### src/rtl/bypass_fifo_arbiter_pkg.sv
// ============================================================================
// Package : bypass_arb_pkg
// Shared constants and the round-robin one-hot pick helper.
// Revision: 1.0
// ============================================================================
`default_nettype none

package bypass_arb_pkg;

  localparam int MAX_REQ = 8;

  function automatic int CNT_W(input int n);
    return $clog2(n + 1);
  endfunction

  // First set bit of elig searching from ptr+1, wrapping modulo n.
  function automatic logic [MAX_REQ-1:0] rr_pick(
    input logic [MAX_REQ-1:0] elig,
    input logic [2:0]         ptr,
    input int                 n = MAX_REQ
  );
    logic [MAX_REQ-1:0] pick;
    logic [2:0]         idx;
    logic               found;
    pick  = '0;
    found = 1'b0;
    for (int k = 1; k <= MAX_REQ; k++) begin
      if (k <= n) begin
        idx = 3'((int'(ptr) + k) % n);
        if (!found && elig[idx]) begin
          pick[idx] = 1'b1;
          found     = 1'b1;
        end
      end
    end
    return pick;
  endfunction

endpackage

`default_nettype wire

### src/rtl/bypass_fifo_arbiter_if.sv
// ============================================================================
// Interface : bypass_fifo_arbiter_if
// Requester, FIFO-enqueue and epoch signals of the bypass FIFO arbiter.
// Revision  : 1.0
// ============================================================================
`default_nettype none

interface bypass_fifo_arbiter_if #(
  parameter int width = 0,
  parameter int n_req = 4
) ();
  import bypass_arb_pkg::*;

  logic [n_req-1:0]           REQ;
  logic [n_req*(width+1)-1:0] REQ_VALUE;
  logic [n_req-1:0]           GRANT;
  logic                       FIFO_NOT_FULL;
  logic                       FIFO_ENQ;
  logic [width:0]             FIFO_ENQ_VALUE;
  logic                       EPOCH_END;
  logic [n_req-1:0]           SERVED;
  logic                       ALL_SERVED;
  logic [CNT_W(n_req)-1:0]    EPOCH_COUNT;

  modport slave (
    input  REQ, REQ_VALUE, FIFO_NOT_FULL, EPOCH_END,
    output GRANT, FIFO_ENQ, FIFO_ENQ_VALUE, SERVED, ALL_SERVED, EPOCH_COUNT
  );

  modport master (
    output REQ, REQ_VALUE, FIFO_NOT_FULL, EPOCH_END,
    input  GRANT, FIFO_ENQ, FIFO_ENQ_VALUE, SERVED, ALL_SERVED, EPOCH_COUNT
  );

endinterface

`default_nettype wire

### src/rtl/bypass_fifo_arbiter_rr_pick.sv
// ============================================================================
// Module  : rr_pick_onehot
// Combinational rotate / priority-encode / unrotate round-robin picker.
// Revision: 1.0
// ============================================================================
`default_nettype none

module rr_pick_onehot
  import bypass_arb_pkg::*;
#(
  parameter int N = 4
) (
  input  wire logic [N-1:0]         elig,
  input  wire logic [$clog2(N)-1:0] ptr,
  output logic      [N-1:0]         grant
);

  always_comb begin
    grant = N'(rr_pick(MAX_REQ'(elig), 3'(ptr), N));
  end

endmodule

`default_nettype wire

### src/rtl/bypass_fifo_arbiter.sv
// ============================================================================
// Module  : bypass_fifo_arbiter
// Round-robin arbiter sharing one bypass FIFO's enqueue port among n_req
// requesters. Macro BYPASS_ARB_EPOCH_ONCE_EN limits each requester to one
// enqueue per epoch.
// Revision: 1.0
// ============================================================================
`default_nettype none

module bypass_fifo_arbiter
  import bypass_arb_pkg::*;
#(
  parameter int width = 0,
  parameter int n_req = 4
) (
  input wire logic             CLK,
  input wire logic             RST,
  bypass_fifo_arbiter_if.slave bus
);

  localparam int PW = $clog2(n_req);
  localparam int CW = CNT_W(n_req);

  logic [PW-1:0]    ptr;
  logic [PW-1:0]    gidx;
  logic [n_req-1:0] served;
  logic [n_req-1:0] mask;
  logic [n_req-1:0] elig;
  logic [n_req-1:0] pick;
  logic [n_req-1:0] grant;
  logic [CW-1:0]    cnt;
  logic [width:0]   enq_value;

`ifdef BYPASS_ARB_EPOCH_ONCE_EN
  assign mask = served;
`else
  assign mask = '0;
`endif

  assign elig = bus.REQ & ~mask;

  rr_pick_onehot #(.N(n_req)) u_pick (
    .elig  (elig),
    .ptr   (ptr),
    .grant (pick)
  );

  // Reset gates the grant combinationally so a mid-cycle reset withdraws it.
  assign grant = (!RST && bus.FIFO_NOT_FULL) ? pick : '0;

  always_comb begin
    enq_value = '0;
    gidx      = '0;
    for (int i = 0; i < n_req; i++) begin
      if (grant[i]) begin
        enq_value = enq_value | bus.REQ_VALUE[i*(width+1) +: width+1];
        gidx      = PW'(i);
      end
    end
  end

  always_ff @(posedge CLK or posedge RST) begin
    if (RST) begin
      ptr    <= PW'(n_req - 1);
      served <= '0;
      cnt    <= '0;
    end else begin
      if (|grant) ptr <= gidx;
      if (bus.EPOCH_END) begin
        served <= '0;
        cnt    <= '0;
      end else if (|grant) begin
        served <= served | grant;
        if (cnt != '1) cnt <= cnt + CW'(1);
      end
    end
  end

  assign bus.GRANT          = grant;
  assign bus.FIFO_ENQ       = |grant;
  assign bus.FIFO_ENQ_VALUE = enq_value;
  assign bus.SERVED         = served;
  assign bus.ALL_SERVED     = &served;
  assign bus.EPOCH_COUNT    = cnt;

endmodule

`default_nettype wire

### src/flat_wrapper.sv
// flat-port wrapper written by rule: the top's interface ports become plain ports
module bypass_fifo_arbiter_flat import bypass_arb_pkg::*;
#(
  parameter int width = 0,
  parameter int n_req = 4
)
  (CLK, RST, bus_REQ, bus_REQ_VALUE, bus_FIFO_NOT_FULL, bus_EPOCH_END, bus_GRANT, bus_FIFO_ENQ, bus_FIFO_ENQ_VALUE, bus_SERVED, bus_ALL_SERVED, bus_EPOCH_COUNT);
  bypass_fifo_arbiter_if #(.width(width), .n_req(n_req)) bus_i ();
  input wire logic CLK;
  input wire logic RST;
  input wire logic [$bits(bus_i.REQ)-1:0] bus_REQ;
  input wire logic [$bits(bus_i.REQ_VALUE)-1:0] bus_REQ_VALUE;
  input wire logic [$bits(bus_i.FIFO_NOT_FULL)-1:0] bus_FIFO_NOT_FULL;
  input wire logic [$bits(bus_i.EPOCH_END)-1:0] bus_EPOCH_END;
  output wire logic [$bits(bus_i.GRANT)-1:0] bus_GRANT;
  output wire logic [$bits(bus_i.FIFO_ENQ)-1:0] bus_FIFO_ENQ;
  output wire logic [$bits(bus_i.FIFO_ENQ_VALUE)-1:0] bus_FIFO_ENQ_VALUE;
  output wire logic [$bits(bus_i.SERVED)-1:0] bus_SERVED;
  output wire logic [$bits(bus_i.ALL_SERVED)-1:0] bus_ALL_SERVED;
  output wire logic [$bits(bus_i.EPOCH_COUNT)-1:0] bus_EPOCH_COUNT;
  assign bus_i.REQ = bus_REQ;
  assign bus_i.REQ_VALUE = bus_REQ_VALUE;
  assign bus_i.FIFO_NOT_FULL = bus_FIFO_NOT_FULL;
  assign bus_i.EPOCH_END = bus_EPOCH_END;
  assign bus_GRANT = bus_i.GRANT;
  assign bus_FIFO_ENQ = bus_i.FIFO_ENQ;
  assign bus_FIFO_ENQ_VALUE = bus_i.FIFO_ENQ_VALUE;
  assign bus_SERVED = bus_i.SERVED;
  assign bus_ALL_SERVED = bus_i.ALL_SERVED;
  assign bus_EPOCH_COUNT = bus_i.EPOCH_COUNT;
  bypass_fifo_arbiter #(.width(width), .n_req(n_req)) u_core (.CLK(CLK), .RST(RST), .bus(bus_i));
endmodule
### config.mk
export PLATFORM = asap7
export DESIGN_NAME = bypass_fifo_arbiter_flat
export DESIGN_NICKNAME = d
export VERILOG_FILES = /design/src/rtl/bypass_fifo_arbiter_pkg.sv /design/src/rtl/bypass_fifo_arbiter_if.sv /design/src/rtl/bypass_fifo_arbiter_rr_pick.sv /design/src/rtl/bypass_fifo_arbiter.sv /design/src/flat_wrapper.sv
export SDC_FILE = /design/constraint.sdc
export NUM_CORES = 1
export LEC_CHECK = 0
export ABC_AREA = 1
export BUFFER_PORTS_ARGS = -buffer_cell BUFx2_ASAP7_75t_R
export CAP_MARGIN = 20
export CELL_PAD_IN_SITES_DETAIL_PLACEMENT = 1
export CELL_PAD_IN_SITES_GLOBAL_PLACEMENT = 1
export CORE_MARGIN = 1.2
export CORE_UTILIZATION = 40
export CORNER = BC
export DETAILED_ROUTE_END_ITERATION = 10
export GPL_TIMING_DRIVEN = 1
export PLACE_DENSITY_LB_ADDON = 0.1
export SYNTH_ARGS = -nofsm -noshare
export SYNTH_HDL_FRONTEND = slang
export SYNTH_SLANG_ARGS = --single-unit
### constraint.sdc
# times in ps, capacitances in fF
create_clock -name CLK -period 330 [get_ports CLK]
set_input_delay 66 -clock CLK [delete_from_list [all_inputs] [get_ports CLK]]
set_output_delay 66 -clock CLK [all_outputs]
set_load 1 [all_outputs]
==> key figures, run 1 <==
Final layout
  • Post-layout nets: 182
  • Final Cell Area: 21.27 µm²
  • Area Growth Syn to Fin: 43.32%
  • Antenna cells: 0
  • Non-Filler Instances: 213
  • Layout cell share with drive strength beyond 1: 51.48%
  • Filler cells: 280

Placed design
  • HPWL after detailed placement: 251.2 µm
  • Pre-CTS WS: 8.123 ps
  • Post-DP Area: 18.27 µm²
  • RePlAce Congestion: 0.4963
  • Cells after DPL: 189
  • PortBufs: 25

Route
  • Detailed-route vias per instance: 5.089
  • DRC errors left: 0
  • Via count: 1084
  • Final antenna-violating net count: 0
  • DR WL/cell: 1.451 µm
  • Routed WL: 309 µm
  • Drt initial violations: 3
  • TritonRoute pass-1 iters: 2

Synthesis
  • Complex-gate fraction of the synthesized area: 18.27%
  • Xor and xnor area share after synthesis: 0%
  • Register area share after synthesis: 22.99%
  • Simple-Gate Fraction of Synth Area: 48.53%
  • Synth Warn #: 1
  • Ys async rst share: 100.0%
  • Adder-cell share of the synthesized area: 0%
  • Register bit total from synthesis: 9
  • Synth Area per Inst: 0.1362 µm²
  • Syn Std Cell Area: 14.84 µm²
  • Library cells used by synthesis: 22
  • Most used DFF post-synth: DFFASRHQNx1
  • Mapped Cells: 109
  • Largest family of logic cells by synthesized area: simple AND/OR/NAND/NOR gates

STA
  • Worst setup margin: 0.7238 ps
  • Hold Vio Cnt, Final: 0
  • Final period util: 99.78%
  • Skew final: 1.771 ps
  • Final setup viols: 0
  • Setup TNS: 0 ps
  • RSZ-0062 raised after global routing: yes
  • Actual slew at the worst max-slew pin: 40.71 ps
  • Min Tclk post-route: 329.3 ps
  • Max Clock Freq: 3037 MHz
  • Max Slew Vio Count: 0
  • Slew margin rel.: 87.28%

CTS
  • Clk buf depth: 2
  • H-Tree Depth: 1
  • CTS Hold Buffers Added: 0
  • Clock transition at path regs: 14 ps
  • Cell chosen for the clock root: BUFx2
  • Later-pin clock latency in the skew report: 29 ps
  • CTS Buf Count: 3
  • CTS sink count: 9
  • CTS tree: done

Setup path
  • Worst setup path class: register to output port
  • Crit path DAT: 263 ps
  • CP Capture Type: output port
  • Critical path startpoint category: register
  • Req. time, crit path: 264 ps
  • Max FO, Critical Path: 7

Floorplan
  • I/O pin count: 26
  • Initial core utilization: 41.31%
  • CORE AREA: 35.93 µm²
  • Width of the die: 8.491 µm
  • Die Area: 72.10 µm²
  • Die height: 8.491 µm
  • Row count: 22

Outcome
  • Outcome: finished, final reports clean

Power
  • Overall power consumption: 0.5437 mW
  • Worst vdd ir: 0.005523 V
  • Pwr per Cell Area: 25560 nW/µm²
  • P_leak: 12.48 nW

Global route
  • Global Route M2 Usage: 10.67%
  • All-Layer GR Usage: 5.722%
  • Vias in the first global route: 1152
  • Grt M3 use: 13.39%
  • First-pass GRT wire length: 506 µm
  • GRT overflow: 0
  • Routing usage on M4: 0.7101%
  • Largest net degree at the start of global routing: 10
  • Gr busiest metal: M3

Min path
  • Worst Hold Class: register to register

Job
  • Max-Cap Viols: 0
==> worst max-delay path, stage by stage, from the launching register on <==
cell         delay, ps
DFFASRHQNx1         43
BUFx6f              21
NOR2x2              14
NAND2x2             10
NAND2x2             12
NOR2x2              10
NAND2x2             11
BUFx6f              18
NOR3x1              11
NOR3x1              18
NOR2x1              13
AO22x1              20
OR2x2               16
BUFx3               12
==> cells in the final DEF, fill, tap and decap left out, types with 4 or more instances in the layout <==
| master | count |
|---|---|
| NOR3x1 | 11 |
| NOR2x2 | 7 |
| NAND2x2 | 9 |
| DFFASRHQNx1 | 9 |
| BUFx6f | 8 |
| TIEHIx1 | 9 |
| AOI21x1 | 6 |
| NAND2x1 | 10 |
| NOR2x1 | 8 |
| BUFx3 | 19 |
| BUFx2 | 26 |
| OAI21x1 | 10 |
| INVx1 | 12 |
| OA21x2 | 4 |
==> final timing paths <==
check	startpoint	end	slack (ps)	cells after the start
min	u_core.bus.EPOCH_COUNT[2]	u_core.bus.EPOCH_COUNT[2]	40	1
min reg2reg	u_core.bus.EPOCH_COUNT[2]	u_core.bus.EPOCH_COUNT[2]	40	1
max in group asynchronous	RST	u_core.ptr[0]	258	3
max	u_core.ptr[1]	bus_FIFO_ENQ_VALUE	0.7	13
min in group asynchronous	RST	u_core.bus.EPOCH_COUNT[0]	50	3
max reg2reg	u_core.ptr[0]	u_core.bus.EPOCH_COUNT[1]	67	15
==> registers in the layout (all words and copies together), names as in the netlist <==
register                count
u_core.bus.SERVED           4
u_core.bus.EPOCH_COUNT      3
u_core.ptr                  2
==> power by group <==
group	switching [mW]	total (mW)	internal [mW]
registers	0.00747	0.0562	0.0487
clock network	0.0145	0.0305	0.0160
logic	0.257	0.457	0.200
==> what timing repair did <==
action                                  CTS  global route
endpoints found under the setup margin    2             3
pin swaps                                15            14
resized for setup                         5            10
setup buffers                            14             7
==> cells by family after synthesis <==
| group | Yosys count |
|---|---|
| AO/OA/AOI/OAI | 24 |
| buffers and inverters | 20 |
| flip-flops | 9 |
| other | 1 |
| AND/OR/NAND/NOR | 55 |
==> through the flow <==
step / util (%) / hold WS (ps)
6_report: 59.21 / 39.68
4_1_cts: 56.13 / 40.06
5_1_grt: 59.21 / 40.21
2_1_floorplan: - / 37.83
3_3_place_gp: 50.85 / 39.10
3_5_place_dp: 50.85 / 39.90
==> layout make-up <==
class / instances / area [µm²] / area share, %
Tie cell: 9 / 0.3937 / 1.851
Multi-Input combinational cell: 79 / 10.24 / 48.12
Timing Repair Buffer: 50 / 4.695 / 22.07
Clock buffer: 4 / 0.2916 / 1.371
Sequential cell: 9 / 3.412 / 16.04
Tap cell: 44 / 1.283 / 6.032
Inverter: 18 / 0.9623 / 4.524
==> layer usage <==
| layer | up-vias | routed length, µm |
|---|---|---|
| M1 | 458 | - |
| M2 | 577 | 107 |
| M3 | 36 | 170 |
| M4 | 13 | 15 |
| M5 | 0 | 16 |
| M6 | 0 | 0 |
| M7 | - | 0 |
==> Yosys cell counts (2+ instances only) <==
| cell type | count | area, µm² |
|---|---|---|
| INVx1 | 12 | 0.5249 |
| AOI21x1 | 6 | 0.6998 |
| NAND3x2 | 2 | 0.5832 |
| AND2x2 | 2 | 0.1750 |
| AO21x1 | 2 | 0.1750 |
| NOR3x1 | 12 | 1.925 |
| OA21x2 | 4 | 0.4082 |
| NAND2x1 | 11 | 0.9623 |
| NOR2x1 | 8 | 0.6998 |
| OAI21x1 | 10 | 1.166 |
| DFFASRHQNx1 | 9 | 3.412 |
| NAND2x2 | 8 | 1.166 |
| BUFx12f | 2 | 0.5249 |
| NOR2x2 | 7 | 1.021 |
| AO22x1 | 2 | 0.2624 |
| NAND3x1 | 3 | 0.4811 |
| INVx2 | 4 | 0.2333 |
Power figures use the tool's default switching activity.
==> inputs of run 2 (changes only) <==
--- a/config.mk
+++ b/config.mk
@@ -8,10 +8,10 @@
 export ABC_AREA = 1
 export BUFFER_PORTS_ARGS = -buffer_cell BUFx2_ASAP7_75t_R
 export CAP_MARGIN = 20
-export CELL_PAD_IN_SITES_DETAIL_PLACEMENT = 1
-export CELL_PAD_IN_SITES_GLOBAL_PLACEMENT = 1
+export CELL_PAD_IN_SITES_DETAIL_PLACEMENT = 2
+export CELL_PAD_IN_SITES_GLOBAL_PLACEMENT = 2
 export CORE_MARGIN = 1.2
-export CORE_UTILIZATION = 40
+export CORE_UTILIZATION = 35
 export CORNER = BC
 export DETAILED_ROUTE_END_ITERATION = 10
 export GPL_TIMING_DRIVEN = 1
==> run 2 against run 1 <==
Effect of this change: the run now ends with setup timing unresolved; first-iteration DRC count fell by 67%; core utilization fell by 4.7 points; maximum frequency fell by 3.3%; sequential power barely moved; clock power rose by 2%; clock-buffer cell count did not move; final area rose by 2.3%.
==> key figures, run 2 (same netlist as run 1, synthesis figures left out) <==
Route
  • Final antenna-violating net count: 0 (unchanged)
  • Wl on M2: 142 µm (+33%)
  • Via count: 1136 (+4.8%)
  • Wire length on M4: 18 µm (+20%)
  • Detailed-route vias per instance: 5.235 (+2.9%)
  • DRC errors left: 0 (unchanged)
  • Wire length on M3: 207 µm (+22%)
  • Routed WL: 382 µm (+24%)
  • DR WL/cell: 1.760 µm (+21%)
  • Drt initial violations: 1 (-2)
  • TritonRoute pass-1 iters: 2 (unchanged)

CTS
  • Clock transition at path regs: 13 ps (about the same)
  • Cell chosen for the clock root: BUFx2
  • CTS Buf Count: 3 (unchanged)
  • CTS sink count: 9 (unchanged)
  • CTS tree: done
  • H-Tree Depth: 1 (unchanged)
  • Later-pin clock latency in the skew report: 29 ps (about the same)
  • Clk buf depth: 2 (unchanged)

Setup path
  • Max FO, Critical Path: 6 (-1)
  • CP Capture Type: output port
  • Req. time, crit path: 264 ps (about the same)
  • Critical path startpoint category: register
  • Crit path DAT: 274 ps (+11 ps)
  • Worst setup path class: register to output port

Floorplan
  • Row count: 23 (+4.5%)
  • Die height: 8.912 µm (+5.0%)
  • Width of the die: 8.912 µm (+5.0%)
  • I/O pin count: 26 (unchanged)
  • Initial core utilization: 37.19% (-4.1 points)
  • CORE AREA: 39.91 µm² (+11%)
  • Die Area: 79.42 µm² (+10%)

Power
  • Pwr per Cell Area: 27040 nW/µm² (+5.8%)
  • Pint: 0.2874 mW (+8.4%)
  • Combinational share of power: 85.2% (+1.2 points)
  • Seq pwr share: 9.5% (-0.8 points)
  • Sw Ratio: 51.18% (about the same)
  • Psw: 0.3013 mW (+8.2%)
  • Overall power consumption: 0.5887 mW (+8.3%)
  • Share of power burned in the clock network: 5.3% (-0.3 points)
  • P_leak: 12.62 nW (+1.1%)
  • Worst vdd ir: 0.005014 V (-9.2%)

Min path
  • Worst Hold Class: register to register

STA
  • Min Tclk post-route: 340.4 ps (+11.16 ps)
  • Hold Vio Cnt, Final: 0 (unchanged)
  • RSZ-0062 raised after global routing: yes
  • Setup TNS: -15.93 ps (-15.93 ps)
  • Final setup viols: 2 (+2)
  • Actual slew at the worst max-slew pin: 42.25 ps (+1.545 ps)
  • Slew margin rel.: 86.80% (-0.48 points)
  • Worst setup margin: -10.43 ps (-11.16 ps)
  • Max Slew Vio Count: 0 (unchanged)
  • Final period util: 103.2% (+3.4 points)
  • Skew final: 1.120 ps (-0.6511 ps)
  • Max Clock Freq: 2937 MHz (-3.3%)

Final layout
  • Antenna cells: 0 (unchanged)
  • Post-layout nets: 184 (+1.1%)
  • Non-Filler Instances: 217 (+1.9%)
  • Register Area: 3.412 µm² (unchanged)
  • Layout cell share with drive strength beyond 1: 53.22% (+1.7 points)
  • Final Cell Area: 21.77 µm² (+2.3%)
  • Area Growth Syn to Fin: 46.66%
  • Multi-input gate area: 10.50 µm² (+2.6%)
  • Commonest non-fill, non-tap cells in the layout: BUFx2, BUFx3, INVx1
  • Commonest non-fill, non-tap cell in the layout: BUFx2
  • Max FFs per register: 4 (unchanged)
  • Filler cells: 290 (+3.6%)

Global route
  • Vias in the first global route: 1178 (+2.3%)
  • First-pass GRT wire length: 584 µm (+15%)
  • Largest net degree at the start of global routing: 10 (unchanged)
  • All-Layer GR Usage: 5.882% (+0.16 points)
  • GRT overflow: 0 (unchanged)

Placed design
  • HPWL after detailed placement: 275.2 µm (+9.6%)
  • PortBufs: 25 (unchanged)
  • RePlAce Congestion: 0.4891 (-1.5%)
  • Cells after DPL: 191 (+1.1%)
  • Post-DP Area: 18.39 µm² (+0.64%)

Outcome
  • Failing checks: setup timing
  • Outcome: complete, but fails checks

Job
  • Max-Cap Viols: 0 (unchanged)
## run 2: worst paths after layout
kind | from | to | slack (ps) | cells past startpoint
worst max-delay path | u_core.ptr[0] | bus_FIFO_ENQ_VALUE | -10 | 13
worst min-delay path | u_core.bus.EPOCH_COUNT[2] | u_core.bus.EPOCH_COUNT[2] | 40 | 1
worst max register to register | u_core.ptr[0] | u_core.bus.EPOCH_COUNT[0] | 54 | 16
worst min register to register | u_core.bus.EPOCH_COUNT[2] | u_core.bus.EPOCH_COUNT[2] | 40 | 1
max in group asynchronous | RST | u_core.ptr[0] | 256 | 3
min in group asynchronous | RST | u_core.bus.SERVED[3] | 50 | 3
## run 2: cell type report
cell class	count	share of cell area, %
Tie cell	9	1.808
Tap cell	46	6.162
Multi-Input combinational cell	79	48.23
Inverter	18	4.488
Sequential cell	9	15.67
Timing Repair Buffer	52	22.30
Clock buffer	4	1.340
## run 2: metal layers
layer  vias to the layer above  track usage (%)  part of all wire, %
M5                           0            1.521                  3.4
M2                         618            11.74                   37
M3                          43            13.00                   54
M7                           -                0                    0
M1                         460                -                    -
M6                           0                0                    0
M4                          15            2.033                  4.7
## run 2: stage by stage
| stage | setup slack (ps) | utilization, % | hold slack [ps] |
|---|---|---|---|
| finish | -10.43 | 54.55 | 40.47 |
| global route | -23.14 | 54.55 | 41.07 |
| floorplan | 33.13 | - | 37.83 |
| detailed placement | 10.79 | 46.07 | 40.85 |
| CTS | -2.185 | 51.04 | 40.99 |
| global placement | 12.46 | 46.07 | 39.20 |
## run 2: timing repair
action | 4_1_cts | 5_1_grt
setup buffers | 12 | 10
pin swaps | 20 | 15
endpoints found under the setup margin | 2 | 2
hold buffers | 0 | 0
gates resized for setup | 9 | 5
## run 2: worst max-delay path, stage by stage, from the launching register on
cell	delay [ps]
DFFASRHQNx1	43
BUFx6f	18
BUFx6f	15
NAND3x2	10
NAND2x2	12
NOR2x2	11
NAND2x2	17
BUFx6f	17
NOR3x2	10
NOR3x1	17
NOR2x1	16
AO22x1	23
OR2x2	17
BUFx3	13
## run 2: power groups by stage
stage	clock, mW	sequential [mW]	combinational (mW)
2_1_floorplan	0	0.0635	0.298
3_3_place_gp	0	0.0569	0.341
3_5_place_dp	0	0.0572	0.345
4_1_cts	0.0312	0.0564	0.425
5_1_grt	0.0327	0.0571	0.525
6_report	0.0312	0.0562	0.501
==> inputs of run 3 (changes only) <==
--- a/config.mk
+++ b/config.mk
@@ -5,13 +5,13 @@
 export SDC_FILE = /design/constraint.sdc
 export NUM_CORES = 1
 export LEC_CHECK = 0
-export ABC_AREA = 1
+export ABC_AREA = 0
 export BUFFER_PORTS_ARGS = -buffer_cell BUFx2_ASAP7_75t_R
 export CAP_MARGIN = 20
 export CELL_PAD_IN_SITES_DETAIL_PLACEMENT = 2
 export CELL_PAD_IN_SITES_GLOBAL_PLACEMENT = 2
 export CORE_MARGIN = 1.2
-export CORE_UTILIZATION = 35
+export CORE_UTILIZATION = 29
 export CORNER = BC
 export DETAILED_ROUTE_END_ITERATION = 10
 export GPL_TIMING_DRIVEN = 1
==> run 3 against run 2 <==
Effect of this change: the flow now finishes without violations; critical path depth down 8; final area down 45%; total power down 77%; clock skew up 0.18 ps; worst hold slack better by 3.5 ps; area after synthesis down 41%; cell count down 36%; worst setup slack better by 66 ps; synthesized cell count down 39%; flip-flop and latch count unchanged; maximum frequency up 24%; critical path type unchanged; critical endpoint unchanged; largest cell class unchanged; largest power group unchanged; highest routed layer unchanged.
==> key figures, run 3 <==
CTS
  • Clock transition at path regs: 13 ps (about the same)
  • Resized cells post-CTS: 0 (-9)
  • CTS tree: done
  • Later-pin clock latency in the skew report: 29 ps (about the same)
  • Cell chosen for the clock root: BUFx2
  • CTS Hold Buffers Added: 0 (unchanged)
  • Postcts setup bufs: 0 (-12)
  • CTS sink count: 9 (unchanged)
  • H-Tree Depth: 1 (unchanged)
  • CTS Buf Count: 3 (unchanged)
  • Clk buf depth: 2 (unchanged)

Synthesis
  • Library cells used by synthesis: 27 (+23%)
  • Synth top cells by count: INVx1, DFFASRHQNx1, AO21x1
  • Complex-gate fraction of the synthesized area: 24.46% (+6.2 points)
  • Most used DFF post-synth: DFFASRHQNx1
  • Register area share after synthesis: 38.94% (+16 points)
  • Register bit total from synthesis: 9 (unchanged)
  • Synth Area per Inst: 0.1308 µm² (-3.9%)
  • Adder-cell share of the synthesized area: 0% (unchanged)
  • Largest family of logic cells by synthesized area: compound AO/OA/AOI/OAI gates
  • Area leader, netlist: DFFASRHQNx1
  • Synth area leaders: DFFASRHQNx1, INVx1, AO21x1, OA21x2, BUFx3
  • Ys async rst share: 100.0% (unchanged)
  • Syn Std Cell Area: 8.763 µm² (-41%)
  • Synth Warn #: 1 (unchanged)
  • Xor and xnor area share after synthesis: 0% (unchanged)
  • Simple-Gate Fraction of Synth Area: 23.63% (-25 points)
  • Top-count cell post-synth: INVx1
  • Mapped Cells: 67 (-39%)
  • Post-synth top area share: 38.94% (+16 points)

Final layout
  • Antenna cells: 0 (unchanged)
  • Post-layout nets: 113 (-39%)
  • Layout Utilization: 42.68% (-12 points)
  • Area Growth Syn to Fin: 36.27%
  • Commonest non-fill, non-tap cells in the layout: BUFx2, INVx1, DFFASRHQNx1, TIEHIx1, AO21x1
  • Final Cell Area: 11.94 µm² (-45%)
  • Filler cells: 201 (-31%)
  • Max FFs per register: 4 (unchanged)
  • Commonest non-fill, non-tap cell in the layout: BUFx2
  • Layout cell share with drive strength beyond 1: 43.00% (-10 points)

Route
  • Wire length on M3: 89 µm (-57%)
  • Detailed-route vias per instance: 5.188 (-0.89%)
  • DR WL/cell: 1.500 µm (-15%)
  • DRC errors left: 0 (unchanged)
  • Wire length on M4: 20 µm (+11%)
  • Final antenna-violating net count: 0 (unchanged)
  • Drt initial violations: 12 (+11)
  • TritonRoute pass-1 iters: 2 (unchanged)
  • Wl on M2: 80 µm (-44%)
  • Via count: 716 (-37%)
  • Routed WL: 207 µm (-46%)

Floorplan
  • Row count: 19 (-17%)
  • Die Area: 62.35 µm² (-22%)
  • I/O pin count: 26 (unchanged)
  • Width of the die: 7.896 µm (-11%)
  • Initial core utilization: 31.32% (-5.9 points)
  • CORE AREA: 27.98 µm² (-30%)
  • Die height: 7.896 µm (-11%)

STA
  • Max Slew Vio Count: 0 (unchanged)
  • Actual slew at the worst max-slew pin: 64.09 ps (+21.84 ps)
  • Skew final: 1.302 ps (+0.1826 ps)
  • RSZ-0062 raised after global routing: no
  • Worst setup margin: 55.28 ps (+65.71 ps)
  • Min Tclk post-route: 274.7 ps (-65.71 ps)
  • Slew margin rel.: 79.97% (-6.8 points)
  • Setup TNS: 0 ps (+15.93 ps)
  • Max Clock Freq: 3640 MHz (+24%)
  • Final setup viols: 0 (-2)
  • Final period util: 83.25% (-20 points)
  • Hold Vio Cnt, Final: 0 (unchanged)

Power
  • Worst vdd ir: 0.003471 V (-31%)
  • P_leak: 5.910 nW (-53%)
  • Overall power consumption: 0.1340 mW (-77%)
  • Pwr per Cell Area: 11220 nW/µm² (-59%)

Setup path
  • Max FO, Critical Path: 8 (+2)
  • Worst setup path class: register to output port
  • Crit path DAT: 209 ps (-66 ps)
  • Worst R2R End: u_core.ptr[1]
  • Cell depth of the worst flop-to-flop path: 5 (-11)
  • Critical path startpoint category: register
  • Internal reg-to-reg setup slack: 153 ps (+99 ps)
  • RR Startpoint: u_core.ptr[1]
  • CP Capture Type: output port
  • Req. time, crit path: 264 ps (about the same)

Placed design
  • HPWL after detailed placement: 175.8 µm (-36%)
  • PortBufs: 25 (unchanged)
  • Post-DP Area: 11.65 µm² (-37%)
  • Pre-CTS WS: 63.37 ps (+52.58 ps)
  • RePlAce Congestion: 0.4652 (-4.9%)

Outcome
  • Outcome: finished, final reports clean

Global route
  • Vias in the first global route: 777 (-34%)
  • GRT overflow: 0 (unchanged)
  • First-pass GRT wire length: 332 µm (-43%)
  • Largest net degree at the start of global routing: 10 (unchanged)
  • All-Layer GR Usage: 4.367% (-1.5 points)

Min path
  • Hold Path Origin: bus_EPOCH_END
  • Hold Path Sink: u_core.bus.EPOCH_COUNT[0]
  • Worst Hold Class: primary input to register
  • Hold depth: 2 (+1)

Job
  • Max-Cap Viols: 0 (unchanged)
-- run 3: final cells by class --
class	instances	area, µm²	area share (%)
clock buffers	4	0.2916	2.442
inverters	13	0.6124	5.128
multi-input cells	39	4.214	35.29
flip-flops and latches	9	3.412	28.57
well taps	38	1.108	9.280
tie cells	9	0.3937	3.297
repair buffers	26	1.910	16.00
-- run 3: cells by family after synthesis --
family | after synthesis
AND/OR/NAND/NOR | 20
flip-flops | 9
other | 1
buffers and inverters | 18
AO/OA/AOI/OAI | 19
-- run 3: where the power goes --
group	internal [mW]	switching, mW
Combinational	0.0286	0.0233
Clock	0.0160	0.0147
Sequential	0.0373	0.0140
Total	0.0820	0.0520
-- run 3: through the flow --
step                      instances  hold slack [ps]
after floorplan                  75            43.87
after global placement          134            49.15
after detailed placement        134            47.77
after CTS                       138            44.09
after global routing            138            43.28
final                           138            43.99
-- run 3: worst max-delay path: stages, from the launching register on --
cell,delay [ps]
DFFASRHQNx1,66
AO21x1,25
AO22x1,20
AO32x1,24
AO222x2,29
BUFx2,15
-- run 3: metal layers --
layer | vias up | part of all wire (%) | track usage [%]
M7 | - | 0 | 0
M6 | 0 | 0 | 0
M5 | 0 | 7.7 | 3.011
M4 | 15 | 9.7 | 1.503
M3 | 31 | 43 | 8.176
M2 | 390 | 39 | 8.892
M1 | 280 | - | -
-- run 3: worst max path at each step --
stage,startpoint,to,depth (start not counted)
4_1_cts,u_core.ptr[1],bus_FIFO_ENQ_VALUE,5
5_1_grt,u_core.ptr[1],bus_FIFO_ENQ_VALUE,6
3_5_place_dp,bus_REQ[1],bus_FIFO_ENQ_VALUE,7
6_report,u_core.ptr[1],bus_FIFO_ENQ_VALUE,5
2_1_floorplan,RST,bus_FIFO_ENQ_VALUE,5
3_3_place_gp,bus_REQ[0],bus_FIFO_ENQ_VALUE,7
